**src/rtl/seq_code_monitor_if.sv**
```systemverilog
// Bus between the T-flip-flop sequence counter and its monitor.
// The code stream enters on valid/code and the health/progress outputs return.
interface seq_code_monitor_if #(
  parameter int ERR_W  = 8,
  parameter int WRAP_W = 8
);
  logic              valid;
  logic [3:0]        code;
  logic              locked;
  logic [3:0]        expected;
  logic              err_pulse;
  logic              wrap_pulse;
  logic [ERR_W-1:0]  err_count;
  logic [WRAP_W-1:0] wrap_count;

  modport master (
    output valid, code,
    input  locked, expected, err_pulse, wrap_pulse, err_count, wrap_count
  );

  modport slave (
    input  valid, code,
    output locked, expected, err_pulse, wrap_pulse, err_count, wrap_count
  );
endinterface

```
**src/rtl/seq_code_monitor.sv**
```systemverilog
// Sequence monitor for the 11-state T-flip-flop counter.
// It hunts for a legal code and then acquires LOCK_N consecutive correct
// successors. Once locked, it flags every break and counts completed wraps.
// All outputs are registered, with one cycle of latency from the sampling edge.
module seq_code_monitor #(
  parameter int LOCK_N = 3,
  parameter int ERR_W  = 8,
  parameter int WRAP_W = 8
) (
  input  logic               clk,
  input  logic               clear,
  seq_code_monitor_if.slave  bus
);

  typedef enum logic [1:0] {
    HUNT    = 2'd0,
    ACQUIRE = 2'd1,
    LOCKED  = 2'd2
  } state_t;

  // Successor table of the counter: 0-1-F-2-E-3-D-4-C-7-B-0.
  function automatic logic [3:0] succ(input logic [3:0] c);
    logic [3:0] s;
    case (c)
      4'h0:    s = 4'h1;
      4'h1:    s = 4'hF;
      4'hF:    s = 4'h2;
      4'h2:    s = 4'hE;
      4'hE:    s = 4'h3;
      4'h3:    s = 4'hD;
      4'hD:    s = 4'h4;
      4'h4:    s = 4'hC;
      4'hC:    s = 4'h7;
      4'h7:    s = 4'hB;
      4'hB:    s = 4'h0;
      default: s = 4'h0;
    endcase
    return s;
  endfunction

  // The counter can never produce the codes 5, 6, 8, 9 or A.
  function automatic logic is_legal(input logic [3:0] c);
    return !(c == 4'h5 || c == 4'h6 || c == 4'h8 || c == 4'h9 || c == 4'hA);
  endfunction

  // The error count sticks at all-ones instead of rolling over.
  function automatic logic [ERR_W-1:0] sat_inc(input logic [ERR_W-1:0] v);
    return (v == {ERR_W{1'b1}}) ? v : v + 1'b1;
  endfunction

  // Stage p0: sampled inputs and combinational next values
  logic              vld_p0;
  logic [3:0]        code_p0;
  state_t            state_p0;
  logic [3:0]        run_p0;
  logic [3:0]        exp_p0;
  logic              locked_p0;
  logic              err_p0;
  logic              wrap_p0;
  logic [ERR_W-1:0]  errc_p0;
  logic [WRAP_W-1:0] wrapc_p0;

  // Stage p1: registered state and outputs
  state_t            state_p1;
  logic [3:0]        run_p1;
  logic [3:0]        exp_p1;
  logic              locked_p1;
  logic              err_p1;
  logic              wrap_p1;
  logic [ERR_W-1:0]  errc_p1;
  logic [WRAP_W-1:0] wrapc_p1;

  assign vld_p0  = bus.valid;
  assign code_p0 = bus.code;

  // Next-state logic; an idle cycle holds everything and drops both pulses.
  always_comb begin
    state_p0  = state_p1;
    run_p0    = run_p1;
    exp_p0    = exp_p1;
    locked_p0 = locked_p1;
    err_p0    = 1'b0;
    wrap_p0   = 1'b0;
    errc_p0   = errc_p1;
    wrapc_p0  = wrapc_p1;
    if (vld_p0) begin
      case (state_p1)
        HUNT: begin
          if (is_legal(code_p0)) begin
            exp_p0   = succ(code_p0);
            run_p0   = 4'd0;
            state_p0 = ACQUIRE;
          end
        end
        ACQUIRE: begin
          if (code_p0 == exp_p1) begin
            run_p0 = run_p1 + 4'd1;
            exp_p0 = succ(code_p0);
            if (run_p0 == 4'(LOCK_N)) begin
              state_p0  = LOCKED;
              locked_p0 = 1'b1;
            end
          end else if (is_legal(code_p0)) begin
            exp_p0 = succ(code_p0);
            run_p0 = 4'd0;
          end else begin
            state_p0 = HUNT;
            run_p0   = 4'd0;
          end
        end
        LOCKED: begin
          if (code_p0 == exp_p1) begin
            exp_p0 = succ(code_p0);
            if (code_p0 == 4'h0) begin
              wrap_p0  = 1'b1;
              wrapc_p0 = wrapc_p1 + 1'b1;
            end
          end else begin
            err_p0    = 1'b1;
            errc_p0   = sat_inc(errc_p1);
            locked_p0 = 1'b0;
            run_p0    = 4'd0;
            if (is_legal(code_p0)) begin
              exp_p0   = succ(code_p0);
              state_p0 = ACQUIRE;
            end else begin
              state_p0 = HUNT;
            end
          end
        end
        default: begin
          state_p0 = HUNT;
          run_p0   = 4'd0;
        end
      endcase
    end
  end

  // State register; clear wins over a valid sample on the same edge.
  always_ff @(posedge clk) begin
    if (clear) begin
      state_p1  <= HUNT;
      run_p1    <= 4'd0;
      exp_p1    <= 4'h0;
      locked_p1 <= 1'b0;
      err_p1    <= 1'b0;
      wrap_p1   <= 1'b0;
      errc_p1   <= '0;
      wrapc_p1  <= '0;
    end else begin
      state_p1  <= state_p0;
      run_p1    <= run_p0;
      exp_p1    <= exp_p0;
      locked_p1 <= locked_p0;
      err_p1    <= err_p0;
      wrap_p1   <= wrap_p0;
      errc_p1   <= errc_p0;
      wrapc_p1  <= wrapc_p0;
    end
  end

  assign bus.locked     = locked_p1;
  assign bus.expected   = exp_p1;
  assign bus.err_pulse  = err_p1;
  assign bus.wrap_pulse = wrap_p1;
  assign bus.err_count  = errc_p1;
  assign bus.wrap_count = wrapc_p1;

endmodule

```
**src/flat_wrapper.sv**
```systemverilog
// flat-port wrapper written by rule: the top's interface ports become plain ports
module seq_code_monitor_flat 
#(
  parameter int LOCK_N = 3,
  parameter int ERR_W  = 8,
  parameter int WRAP_W = 8
)
  (clk, clear, bus_valid, bus_code, bus_locked, bus_expected, bus_err_pulse, bus_wrap_pulse, bus_err_count, bus_wrap_count);
  seq_code_monitor_if #(.ERR_W(ERR_W), .WRAP_W(WRAP_W)) bus_i ();
  input  logic clk;
  input  logic clear;
  input wire logic [$bits(bus_i.valid)-1:0] bus_valid;
  input wire logic [$bits(bus_i.code)-1:0] bus_code;
  output wire logic [$bits(bus_i.locked)-1:0] bus_locked;
  output wire logic [$bits(bus_i.expected)-1:0] bus_expected;
  output wire logic [$bits(bus_i.err_pulse)-1:0] bus_err_pulse;
  output wire logic [$bits(bus_i.wrap_pulse)-1:0] bus_wrap_pulse;
  output wire logic [$bits(bus_i.err_count)-1:0] bus_err_count;
  output wire logic [$bits(bus_i.wrap_count)-1:0] bus_wrap_count;
  assign bus_i.valid = bus_valid;
  assign bus_i.code = bus_code;
  assign bus_locked = bus_i.locked;
  assign bus_expected = bus_i.expected;
  assign bus_err_pulse = bus_i.err_pulse;
  assign bus_wrap_pulse = bus_i.wrap_pulse;
  assign bus_err_count = bus_i.err_count;
  assign bus_wrap_count = bus_i.wrap_count;
  seq_code_monitor #(.LOCK_N(LOCK_N), .ERR_W(ERR_W), .WRAP_W(WRAP_W)) u_core (.clk(clk), .clear(clear), .bus(bus_i));
endmodule
```
**config.mk**
```make
export PLATFORM = asap7
export DESIGN_NAME = seq_code_monitor_flat
export DESIGN_NICKNAME = d
export VERILOG_FILES = /design/src/rtl/seq_code_monitor_if.sv /design/src/rtl/seq_code_monitor.sv /design/src/flat_wrapper.sv
export SDC_FILE = /design/constraint.sdc
export NUM_CORES = 1
export LEC_CHECK = 0
export BUFFER_PORTS_ARGS = -buffer_cell BUFx4_ASAP7_75t_R
export CAP_MARGIN = 5
export CORE_MARGIN = 1
export CORE_UTILIZATION = 50
export CORNER = TC
export DETAILED_ROUTE_END_ITERATION = 8
export GPL_ROUTABILITY_DRIVEN = 0
export HOLD_SLACK_MARGIN = 3.0
export PLACE_DENSITY_LB_ADDON = 0.15
export SLEW_MARGIN = 10
export SYNTH_ARGS = -nofsm -noshare
export SYNTH_HDL_FRONTEND = slang
export SYNTH_SLANG_ARGS = --single-unit
```
**constraint.sdc**
```tcl
# times in ps, capacitances in fF
create_clock -name clk -period 310 [get_ports clk]
set_input_delay 62 -clock clk [delete_from_list [all_inputs] [get_ports clk]]
set_output_delay 62 -clock clk [all_outputs]
set_load 5 [all_outputs]
```
* Yosys cells after proc, flatten, opt, wreduce, memory -nomap -nowiden
Memories as Yosys holds them, arrays and structs flattened. Cells that the tools add are included. Widths: inputs -> output; s select.
Operators by class: bitwise operators 4, eq/ne operators 18, reduce and logical (&&, ||, !) cells 16, add/sub/neg operators 3, mux-type cells 23
Operator list (number):
- $mux 4 | 8
- $pmux 4 s3 | 2
- $add 8x1->8 const B | 2
- $reduce_and 5->1 | 3
- $eq 4x4->1 const B | 3
- $mux 2 | 5
- $ne 3x3->1 const B | 3
- $eq 4x3->1 const B | 2
- $eq 8x8->1 const B | 1
- $reduce_and 4->1 | 2
- $mux 1 | 6
- $pmux 2 s3 | 1
- $add 4x1->4 const B | 1
- $eq 4x2->1 const B | 1
- $eq 4x4->1 | 1
- $logic_not 4->1 | 1
- $logic_or 1x1->1 | 4
- $ne 2x1->1 const B | 2
- $ne 2x2->1 const B | 2
- $not 1->1 | 4
- $reduce_or 4->1 | 1
- $ne 3x1->1 const B | 1
- $reduce_and 3->1 | 1
- $reduce_bool 3->1 | 1
- 6 further kinds | 6
Storage, ports and cells: memories kept 5, input port bits 7, memory bits (read-only) 320, output and inout port bits 23, bits in registers 29
Memories:
- (name not given) | words 16, bits a word 4, rd ports 1, clocked after memory_dff 0, wr ports 0, RTL line seq_code_monitor.sv:24 | case (c)
- (name not given) | words 16, bits a word 4, rd ports 1, clocked after memory_dff 0, wr ports 0, RTL line seq_code_monitor.sv:24
- (name not given) | words 16, bits a word 4, rd ports 1, clocked after memory_dff 0, wr ports 0, RTL line seq_code_monitor.sv:24
- (name not given) | words 16, bits a word 4, rd ports 1, clocked after memory_dff 0, wr ports 0, RTL line seq_code_monitor.sv:24
- (name not given) | words 16, bits a word 4, rd ports 1, clocked after memory_dff 0, wr ports 0, RTL line seq_code_monitor.sv:24

* Logic depth before layout (Yosys ltp)
Gate-level depths: netlist (run 1).
depth after elaboration 8, mapped depth 8, gate-level depth less buffers 5

* Least setup slack after synthesis (run 1)
OpenSTA, ideal clock, no wires.
kind register -> register, start point register u_core.exp_p1[2] (netlist: u_core.bus.expected[2]), end point register u_core.wrapc_p1[7] (netlist: u_core.bus.wrap_count[7]), buffers on the path 2, required time 289.8 ps, data arrival time 271.5 ps, path slack 18.3 ps, cell stages (with the launch flop) 8, path through DFFHQNx1 XNOR2x2 OR4x1 BUFx6f OR5x1 BUFx6f OAI21x1 AND3x2
On the way: cells in the longest elaborated chain, start to end 2
RTL lines:
- from (decl) | RTL line seq_code_monitor.sv:66 | logic [3:0] exp_p1;
- from (signal assigned) | RTL line seq_code_monitor.sv:153 | exp_p1 <= exp_p0;
- $eq 4x4->1 | RTL line seq_code_monitor.sv:112 | if (code_p0 == exp_p1) begin
- $reduce_and 4->1 (no source line)
- to (signal assigned) | RTL line seq_code_monitor.sv:158 | wrapc_p1 <= wrapc_p0;
- to (decl) | RTL line seq_code_monitor.sv:71 | logic [WRAP_W-1:0] wrapc_p1;
No other way between the ends. A chain may end at the register's enable or synchronous reset.

* Worst setup path after layout (run 1)
start point register u_core.exp_p1[1] (netlist: u_core.bus.expected[1]), end point register u_core.errc_p1[2] (netlist: u_core.bus.err_count[2])
On the way: cells in the longest elaborated chain, start to end 3
RTL lines:
- $eq 4x4->1 | RTL line seq_code_monitor.sv:112
- $not 1->1 (no source line)
- $reduce_and 4->1 (no source line)
- to (signal assigned) | RTL line seq_code_monitor.sv:157 | errc_p1 <= errc_p0;
- to (decl) | RTL line seq_code_monitor.sv:70 | logic [ERR_W-1:0] errc_p1;
No other way between the ends.

==> reports/qor.csv, run 1 <==
metric;value;unit
outcome;finished, final reports clean;
antenna cell count;0;
Synth Cell Area;25.0;µm²
core area;47.4;µm²
# IOs;30;
kind of critical path;reg -> reg;
Layout area overhead;19.7;%
setup bufs post-CTS;0;
max_cap viols;0;
Layout Skew;3.98;ps
gr usage total;6.77;%
vias in the first global route;1700;
Yosys top cell by area;DFFHQNx1;
reg2reg start;u_core.bus.expected[1];
M3 wire len;191;µm
Worst slew margin;78.6;%
Min Hold Slack;34.1;ps
root buf cell;BUFx2;
flops & latches, synth;29;
setup TNS;0;ps
clk buf depth;2;
Gate power share;19.7;%
Worst Hold Class;in -> reg;
crit path to;u_core.bus.err_count[2];
Num Clock Sinks;29;
first-pass GRT wire length;702;µm
unrepaired setup endpoints after global routing;false;
routed len/inst;1.39;µm
FFs w/ async S/R, synth;0;%
nets@finish;253;
share of layout cells above drive strength 1;35.8;%
detailed-route DRC error count;0;
Buffers on Ports;29;
Worst R2R End;u_core.bus.err_count[2];
CTS resizes;0;
worst vdd ir;0.00168;V
count of cell types in the netlist;30;
CTS tree;done;
clk slew on worst S/H paths;27;ps
final setup fails;0;
Worst EP arrival;324;ps
die area;82.2;µm²
crit start category;flop;
Tightest Pin Transition;68.6;ps
CTS Buf Count;5;
period utilization;92.3;%
dpl cells;289;
Worst Setup SP;u_core.bus.expected[1];
detail-routed via count per cell;6.14;
clock share of power;27.8;%
worst-path cell chain;XNOR2x1, OR4x1, BUFx3, AND5x1, XNOR2x2, AND2x2;
final std cells w/o fill;296;
detailed-route via count;1818;
Worst-Skew Late Latency;49;ps
Final Max Slew Viols;0;
Leak;28.8;nW
R2R Setup Slk;24;ps
Gate Count Post-Synth;209;
r2r worst-path depth;6;
largest net degree at the start of global routing;27;
Commonest cells post-synth;INVx1 (40), DFFHQNx1 (29), OR3x1 (17), AND3x1 (14), AND2x2 (12);
fin crit period;286;ps
NetSw;0.0597;mW
Avg Inst Size Synth;0.120;µm²
P_int;0.161;mW
Required @ worst endpoint;348;ps
Initial Util;52.7;%
Slowest cell on crit path;DFFHQNx1;
wl on M2;170;µm
fmax;3.49;GHz
PD cells;7370;nW/µm²
DP HPWL;316;µm
First-pass DRT Iterations;4;
count leader, synth;INVx1;
Worst setup EP type;flop;
slowest stage delay, CP;73;ps
post-route ant nets;0;
Die Span Y;9.07;µm
H-tree depth;2;
post-synth top area share;33.8;%
Worst Path Max Fanout;7;
Seq/Total Area, Yosys;33.8;%
Hold Buf Count CTS;0;
cell row count;25;
most common flop cell mapped by yosys;DFFHQNx1;
Yosys warning total;1;
share of power burned in registers;52.4;%
routed wl M4;36;µm
grt ovf;0;
Sw Share;27.1;%
Die X;9.07;µm
Power, Total;0.220;mW
Area contributors post-synth;DFFHQNx1 (34%), INVx1 (7.0%), OR3x1 (6.0%);
final wirelength;410;µm
final hold vios;0;
Synthesized Nets;216;
DR iter-0 viols;51;
-- per-layer routing --
metal  vias to the layer above  share of wire [%]  track usage (%)
M3                          79                 47             12.8
M7                           -                  0                0
M4                          18                8.8             3.05
M2                         950                 41             14.8
M1                         771                  -                -
M5                           0                2.9             2.38
M6                           0                  0                0
-- cell families (layout without fill, tap and decap cells) --
kind of cell           after synthesis  after routing  share of synthesized area [%]
buffers and inverters               50             87                           11.0
AO/OA/AOI/OAI                       34             34                           15.6
XOR/XNOR                            13             13                           8.58
AND/OR/NAND/NOR                     83             83                           31.0
flip-flops                          29             29                           33.8
-- worst min path at each step --
stage / start / end / slack [ps] / cells after the start
after global placement: u_core.bus.err_count[7] / u_core.bus.err_count[7] / 57 / 1
after detailed placement: u_core.bus.err_count[7] / u_core.bus.err_count[7] / 58 / 1
after floorplan: u_core.bus.err_count[7] / u_core.bus.err_count[7] / 55 / 1
after CTS: clear / u_core.bus.err_count[7] / 33 / 2
after global routing: clear / u_core.bus.err_count[7] / 30 / 2
final: clear / u_core.bus.err_count[7] / 34 / 2
-- layout make-up --
type                    count  area, µm²
fillers                   277       17.5
repair buffers             40       3.92
multi-input cells         130       13.8
inverters                  40       1.75
well taps                  50       1.46
clock buffers               7      0.554
flip-flops and latches     29       8.46
-- power groups by stage --
stage | combinational [mW] | sequential [mW] | clock, mW
final | 0.0435 | 0.116 | 0.0613
after global routing | 0.0456 | 0.116 | 0.0667
after CTS | 0.0436 | 0.116 | 0.0627
after detailed placement | 0.0434 | 0.120 | 0
after global placement | 0.0433 | 0.121 | 0
after floorplan | 0.0342 | 0.121 | 0
-- cell usage in the layout, fill, tap and decap left out, types with 2 or more instances in the layout --
cell,count
AND4x1,5
AOI21x1,2
BUFx3,11
NAND2x1,9
AND3x2,3
AND2x2,12
AO21x1,9
XNOR2x1,4
NOR2x1,3
BUFx2,6
OA211x2,8
AND3x1,14
OR5x1,3
BUFx4,29
DFFHQNx1,29
AO32x1,5
OR2x2,7
OAI21x1,6
XOR2x2,5
INVx1,40
XNOR2x2,4
OR3x1,17
OR4x1,7
NAND3x1,2
-- worst max-delay path: cells and delay by family, from the launching register on --
kind                      cells  cell delay [ps]
and+or+nand+nor               3              108
DFF                           1               73
buffers and inverters         1               26
xor gates and xnor gates      2               67
-- state kept, by name, indices dropped and copies added, names as in the netlist --
signal,cells
u_core.bus.expected,4
u_core.bus.err_pulse,1
u_core.bus.wrap_count,8
u_core.bus.err_count,8
u_core.run_p1,4
u_core.bus.locked,1
u_core.bus.wrap_pulse,1
u_core.state_p1,2
-- stage by stage --
step	util [%]	worst slack (ps)	cell area (µm²)
6_report	63.1	23.8	29.9
5_1_grt	63.1	13.2	29.9
3_5_place_dp	62.0	3.27	29.4
3_3_place_gp	62.0	5.62	29.4
2_1_floorplan	-	18.3	25.0
4_1_cts	63.1	24.6	29.9
No activity file was read; power rests on OpenSTA's default activity.
==> run 2, diff against run 1 <==
BUFFER_PORTS_ARGS = -buffer_cell BUFx2_ASAP7_75t_R   (was -buffer_cell BUFx4_ASAP7_75t_R)
CORE_MARGIN = default   (was 1)
==> run 2 against run 1 <==
  * Fmax grew 0.14%
  * Combinational power is 2% lower
  * Final cell count rose by 0.68%
  * Critical path type unchanged
  * Routed wire length fell by 0.24%
  * Clock-buffer cell count up 1
  * Clock skew about the same
  * Critical path depth did not move
  * Setup slack improved by 0.39 ps
  * First-iteration DRC count is 14% lower
  * Sequential power about the same
  * Critical endpoint is now u_core.bus.err_count[3]
==> reports/qor.csv, run 2 (synthesis results as in run 1) <==
metric;value;unit;change
fmax;3.50;GHz;+0.14%
die area;82.2;µm²;unchanged
R2R Setup Slk;24;ps;about the same
max_cap viols;0;;unchanged
setup bufs post-CTS;0;;unchanged
Leak;27.2;nW;-5.8%
largest net degree at the start of global routing;27;;unchanged
Layout Skew;3.93;ps;-0.0467 ps
Tightest Pin Transition;66.3;ps;-2.29 ps
Setup WS post-layout;24.2;ps;+0.392 ps
gr usage total;6.66;%;-0.10 points
Hold Buf Count CTS;0;;unchanged
Worst Hold Class;in -> reg;;
Worst R2R End;u_core.bus.err_count[3];;
post-route ant nets;0;;unchanged
hold path cells;2;;unchanged
worst vdd ir;0.00185;V;+10%
most common cell after layout, fill and taps aside;INVx1;;
CTS Buf Count;5;;unchanged
DR iter-0 viols;44;;-14%
nets@finish;254;;+0.40%
worst-path cell chain;XNOR2x1, OR4x1, BUFx3, AND5x1, AO21x1, AND3x1;;
Worst-Skew Late Latency;50;ps;about the same
unrepaired setup endpoints after global routing;false;;
period utilization;92.2;%;-0.13 points
M2 Usage GRT;14.6;%;-0.26 points
Die Span Y;9.07;µm;unchanged
First-pass DRT Iterations;4;;unchanged
Sw Share;25.8;%;-1.3 points
clock share of power;35.0;%;+7.2 points
antenna cell count;0;;unchanged
setup TNS;0;ps;unchanged
cell row count;25;;unchanged
Buffers on Ports;29;;unchanged
CTS tree;done;;
H-tree depth;2;;unchanged
vias in the first global route;1648;;-3.1%
clk buf depth;2;;unchanged
GRT M4 Usage;3.26;%;+0.21 points
final hold vios;0;;unchanged
final wirelength;409;µm;-0.24%
root buf cell;BUFx2;;
area occupied by multi-input gates;13.8;µm²;unchanged
detailed-route DRC error count;0;;unchanged
grt ovf;0;;unchanged
fin crit period;286;ps;-0.392 ps
P_int;0.181;mW;+12%
Worst setup EP type;flop;;
Power, Total;0.244;mW;+10%
CTS resizes;0;;unchanged
Gate power share;17.5;%;-2.2 points
Worst EP arrival;325;ps;about the same
most used routing layer;M2;;
Final Max Slew Viols;0;;unchanged
r2r worst-path depth;6;;unchanged
worst hold start;clear;;
Register Area;8.46;µm²;unchanged
detail-routed via count per cell;6.08;;-1.0%
detailed-route via count;1812;;-0.33%
clk slew on worst S/H paths;29;ps;+2 ps
slowest stage delay, CP;74;ps;about the same
outcome;finished, final reports clean;;
Worst slew margin;79.3;%;+0.72 points
PD cells;8240;nW/µm²;+12%
Layout area overhead;18.3;%;
Worst Path Max Fanout;7;;unchanged
Required @ worst endpoint;349;ps;about the same
kind of critical path;reg -> reg;;
Hold Crit Endpoint;u_core.bus.err_count[7];;
core area;47.4;µm²;unchanged
Initial Util;52.7;%;unchanged
most frequent cells in the layout;INVx1 (40), BUFx2 (35), DFFHQNx1 (29);;
Die X;9.07;µm;unchanged
crit start category;flop;;
final setup fails;0;;unchanged
first-pass GRT wire length;689;µm;-1.9%
# IOs;30;;unchanged
share of layout cells above drive strength 1;36.3;%;+0.52 points
Global Route M3 Usage;12.5;%;-0.32 points
Fillers;290;;+4.7%
Num Clock Sinks;29;;unchanged
Place WS;7.22;ps;+3.95 ps
Slowest cell on crit path;DFFHQNx1;;
DP HPWL;316;µm;-0.22%
routed len/inst;1.37;µm;-0.91%
share of power burned in registers;47.5;%;-4.9 points
NetSw;0.0629;mW;+5.3%
reg2reg start;u_core.bus.expected[1];;
## run 2: cell type report
| cell class | count | share of cell area [%] |
|---|---|---|
| repair buffers | 41 | 11.1 |
| clock buffers | 8 | 2.86 |
| well taps | 50 | 4.93 |
| multi-input cells | 130 | 46.6 |
| inverters | 40 | 5.92 |
| flip-flops and latches | 29 | 28.6 |
## run 2: how the worst max path moves through the flow
stage,start,end,slack (ps),cells past startpoint
final,u_core.bus.expected[1],u_core.bus.err_count[3],24,6
after global routing,u_core.bus.expected[1],u_core.bus.err_count[3],15,6
after CTS,u_core.bus.expected[1],u_core.bus.err_count[3],24,6
after detailed placement,bus_code[2],u_core.bus.err_count[5],7,7
after global placement,bus_code[2],u_core.bus.err_count[2],10,7
after floorplan,u_core.bus.expected[2],u_core.bus.wrap_count[7],18,7
## run 2: per-stage QoR
step / instance area, µm² / std cells / hold WS [ps] / util, %
3_5_place_dp: 28.7 / 290 / 57.4 / 60.6
5_1_grt: 29.6 / 298 / 32.1 / 62.4
4_1_cts: 29.6 / 298 / 32.2 / 62.4
6_report: 29.6 / 298 / 33.1 / 62.4
2_1_floorplan: 25.0 / 209 / 54.7 / -
3_3_place_gp: 28.7 / 290 / 57.2 / 60.6
## run 2: power groups by stage
stage	clock network (mW)	registers (mW)	logic [mW]
6_report	0.0853	0.116	0.0427
3_3_place_gp	0	0.120	0.0427
3_5_place_dp	0	0.120	0.0427
2_1_floorplan	0	0.121	0.0342
5_1_grt	0.0900	0.116	0.0446
4_1_cts	0.0865	0.116	0.0429
## run 2: critical path, delay by kind of cell, from the launching register on
kind,cells,cell delay (ps)
AO/OA/AOI/OAI,1,28
buffers and inverters,1,26
flip-flops,1,74
XOR/XNOR,1,33
AND/OR/NAND/NOR,3,112
## run 2: routing by layer
layer / vias to the layer above / part of all wire (%) / wire length (µm)
M1: 774 / - / -
M2: 944 / 43 / 175
M3: 77 / 44 / 181
M4: 17 / 9.0 / 37
M5: 0 / 3.7 / 15
M6: 0 / 0 / 0
M7: - / 0 / 0
==> run 3, diff against run 2 <==
clock period = 290 ps   (was 310 ps; I/O delays follow)
==> run 3 against run 2 <==
  * Final cell count grew 3.4%
  * Clock-buffer cell count shrank 1
  * Via count grew 3.5%
  * Critical endpoint is now u_core.bus.err_count[2]
  * Fmax up 1.6%
==> reports/qor.csv, run 3 (synthesis results as in run 1) <==
metric;value;unit;change
Buffers on Ports;29;;unchanged
kind of critical path;reg -> reg;;
Leak;28.2;nW;+3.6%
Worst EP arrival;319;ps;-5 ps
PD cells;7890;nW/µm²;-4.2%
dpl cell area;29.6;µm²;+2.9%
Worst Path Max Fanout;7;;unchanged
period utilization;97.0;%;+4.8 points
die area;82.2;µm²;unchanged
Required @ worst endpoint;328;ps;-21 ps
routed wl M4;44;µm;+19%
max_cap viols;0;;unchanged
final wirelength;429;µm;+4.9%
CTS Buf Count;5;;unchanged
nets@finish;265;;+4.3%
detail-routed via count per cell;6.09;;+0.12%
grt ovf;0;;unchanged
core area;47.4;µm²;unchanged
M3 wire len;204;µm;+13%
antenna cell count;0;;unchanged
worst vdd ir;0.00171;V;-7.5%
final std cells w/o fill;308;;+3.4%
first-pass GRT wire length;728;µm;+5.7%
Final Max Slew Viols;0;;unchanged
DP HPWL;336;µm;+6.6%
most common cell after layout, fill and taps aside;INVx1;;
CTS tree;done;;
routed len/inst;1.39;µm;+1.5%
Initial Util;52.7;%;unchanged
Worst-Skew Late Latency;50;ps;about the same
Worst Setup SP;u_core.bus.expected[2];;
cell row count;25;;unchanged
share of layout cells above drive strength 1;38.8;%;+2.5 points
largest net degree at the start of global routing;14;;-48%
worst hold start;clear;;
Power, Total;0.238;mW;-2.4%
First-pass DRT Iterations;3;;-1
post-route ant nets;0;;unchanged
unrepaired setup endpoints after global routing;false;;
Slowest cell on crit path;DFFHQNx1;;
reg2reg start;u_core.bus.expected[2];;
Hold Buf Count CTS;0;;unchanged
clk slew on worst S/H paths;28;ps;about the same
# IOs;30;;unchanged
Worst Hold Class;in -> reg;;
Layout Skew;4.65;ps;+0.718 ps
final setup fails;0;;unchanged
clk buf depth;2;;unchanged
Die Span Y;9.07;µm;unchanged
gr usage total;7.02;%;+0.35 points
Worst setup EP type;flop;;
Num Clock Sinks;29;;unchanged
most used cell along the critical path;XNOR2x2;;
vias in the first global route;1758;;+6.7%
crit start category;flop;;
worst path bufs/invs;1;;unchanged
Tightest Pin Transition;69.4;ps;+3.14 ps
worst-path cell chain;XNOR2x2, OR4x1, BUFx3, AND5x1, XNOR2x2, AND2x2;;
final hold vios;0;;unchanged
most frequent cells in the layout;INVx1 (40), BUFx2 (35), DFFHQNx1 (29);;
root buf cell;BUFx2;;
setup bufs post-CTS;0;;unchanged
setup TNS;0;ps;unchanged
Worst slew margin;78.3;%;-0.98 points
Layout area overhead;20.5;%;
fmax;3.55;GHz;+1.6%
Die X;9.07;µm;unchanged
DR iter-0 viols;62;;+41%
Place WS;-6.88;ps;-14.1 ps
detailed-route DRC error count;0;;unchanged
post-route design area;30.1;µm²;+1.9%
detailed-route via count;1875;;+3.5%
Setup WS post-layout;8.64;ps;-15.6 ps
slowest stage delay, CP;60;ps;-13 ps
wl on M2;166;µm;-5.1%
H-tree depth;2;;unchanged
fin crit period;281;ps;-4.40 ps
Crit path max-delay family;simple AND/OR/NAND/NOR gates;;
outcome;finished, final reports clean;;
dpl cells;301;;+3.8%
CTS resizes;0;;unchanged
-- run 3: cell count changes in the layout (fill, tap and decap cells not counted), sizes merged --
cell	delta
BUF	+10
-- run 3: cell type report --
type	count	area (µm²)
multi-input cells	130	13.8
inverters	40	1.75
fillers	277	17.3
repair buffers	52	4.13
clock buffers	7	0.554
flip-flops and latches	29	8.46
well taps	50	1.46
-- run 3: worst register-to-register path, stage by stage, from the launching register on --
cell      delay [ps]
DFFHQNx1          60
XNOR2x2           39
OR4x1             45
BUFx3             29
AND5x1            40
XNOR2x2           37
AND2x2            19
-- run 3: layer usage --
layer  part of all wire (%)  GRT usage (%)  vias up
M7                        0              0        -
M6                        0              0        0
M5                      3.0           2.38        0
M4                       10           2.90       17
M3                       48           13.6       94
M2                       39           15.4      970
M1                        -              -      794
-- run 3: power by group --
group	switching (mW)	internal, mW
combinational	0.0246	0.0251
clock	0.0384	0.0271
sequential	0.00167	0.121
-- run 3: metrics by stage --
stage	hold WS (ps)	util (%)
finish	32.0	63.6
global route	29.6	63.6
global placement	57.8	62.4
detailed placement	57.8	62.4
CTS	29.7	63.6
floorplan	54.7	-
-- run 3: path summary, 6_finish.rpt --
check	slack [ps]	cells past startpoint	to
max	9	6	u_core.bus.err_count[2]
min	32	2	u_core.bus.err_count[7]
max reg2reg	9	6	u_core.bus.err_count[2]
min reg2reg	57	1	u_core.bus.err_count[7]
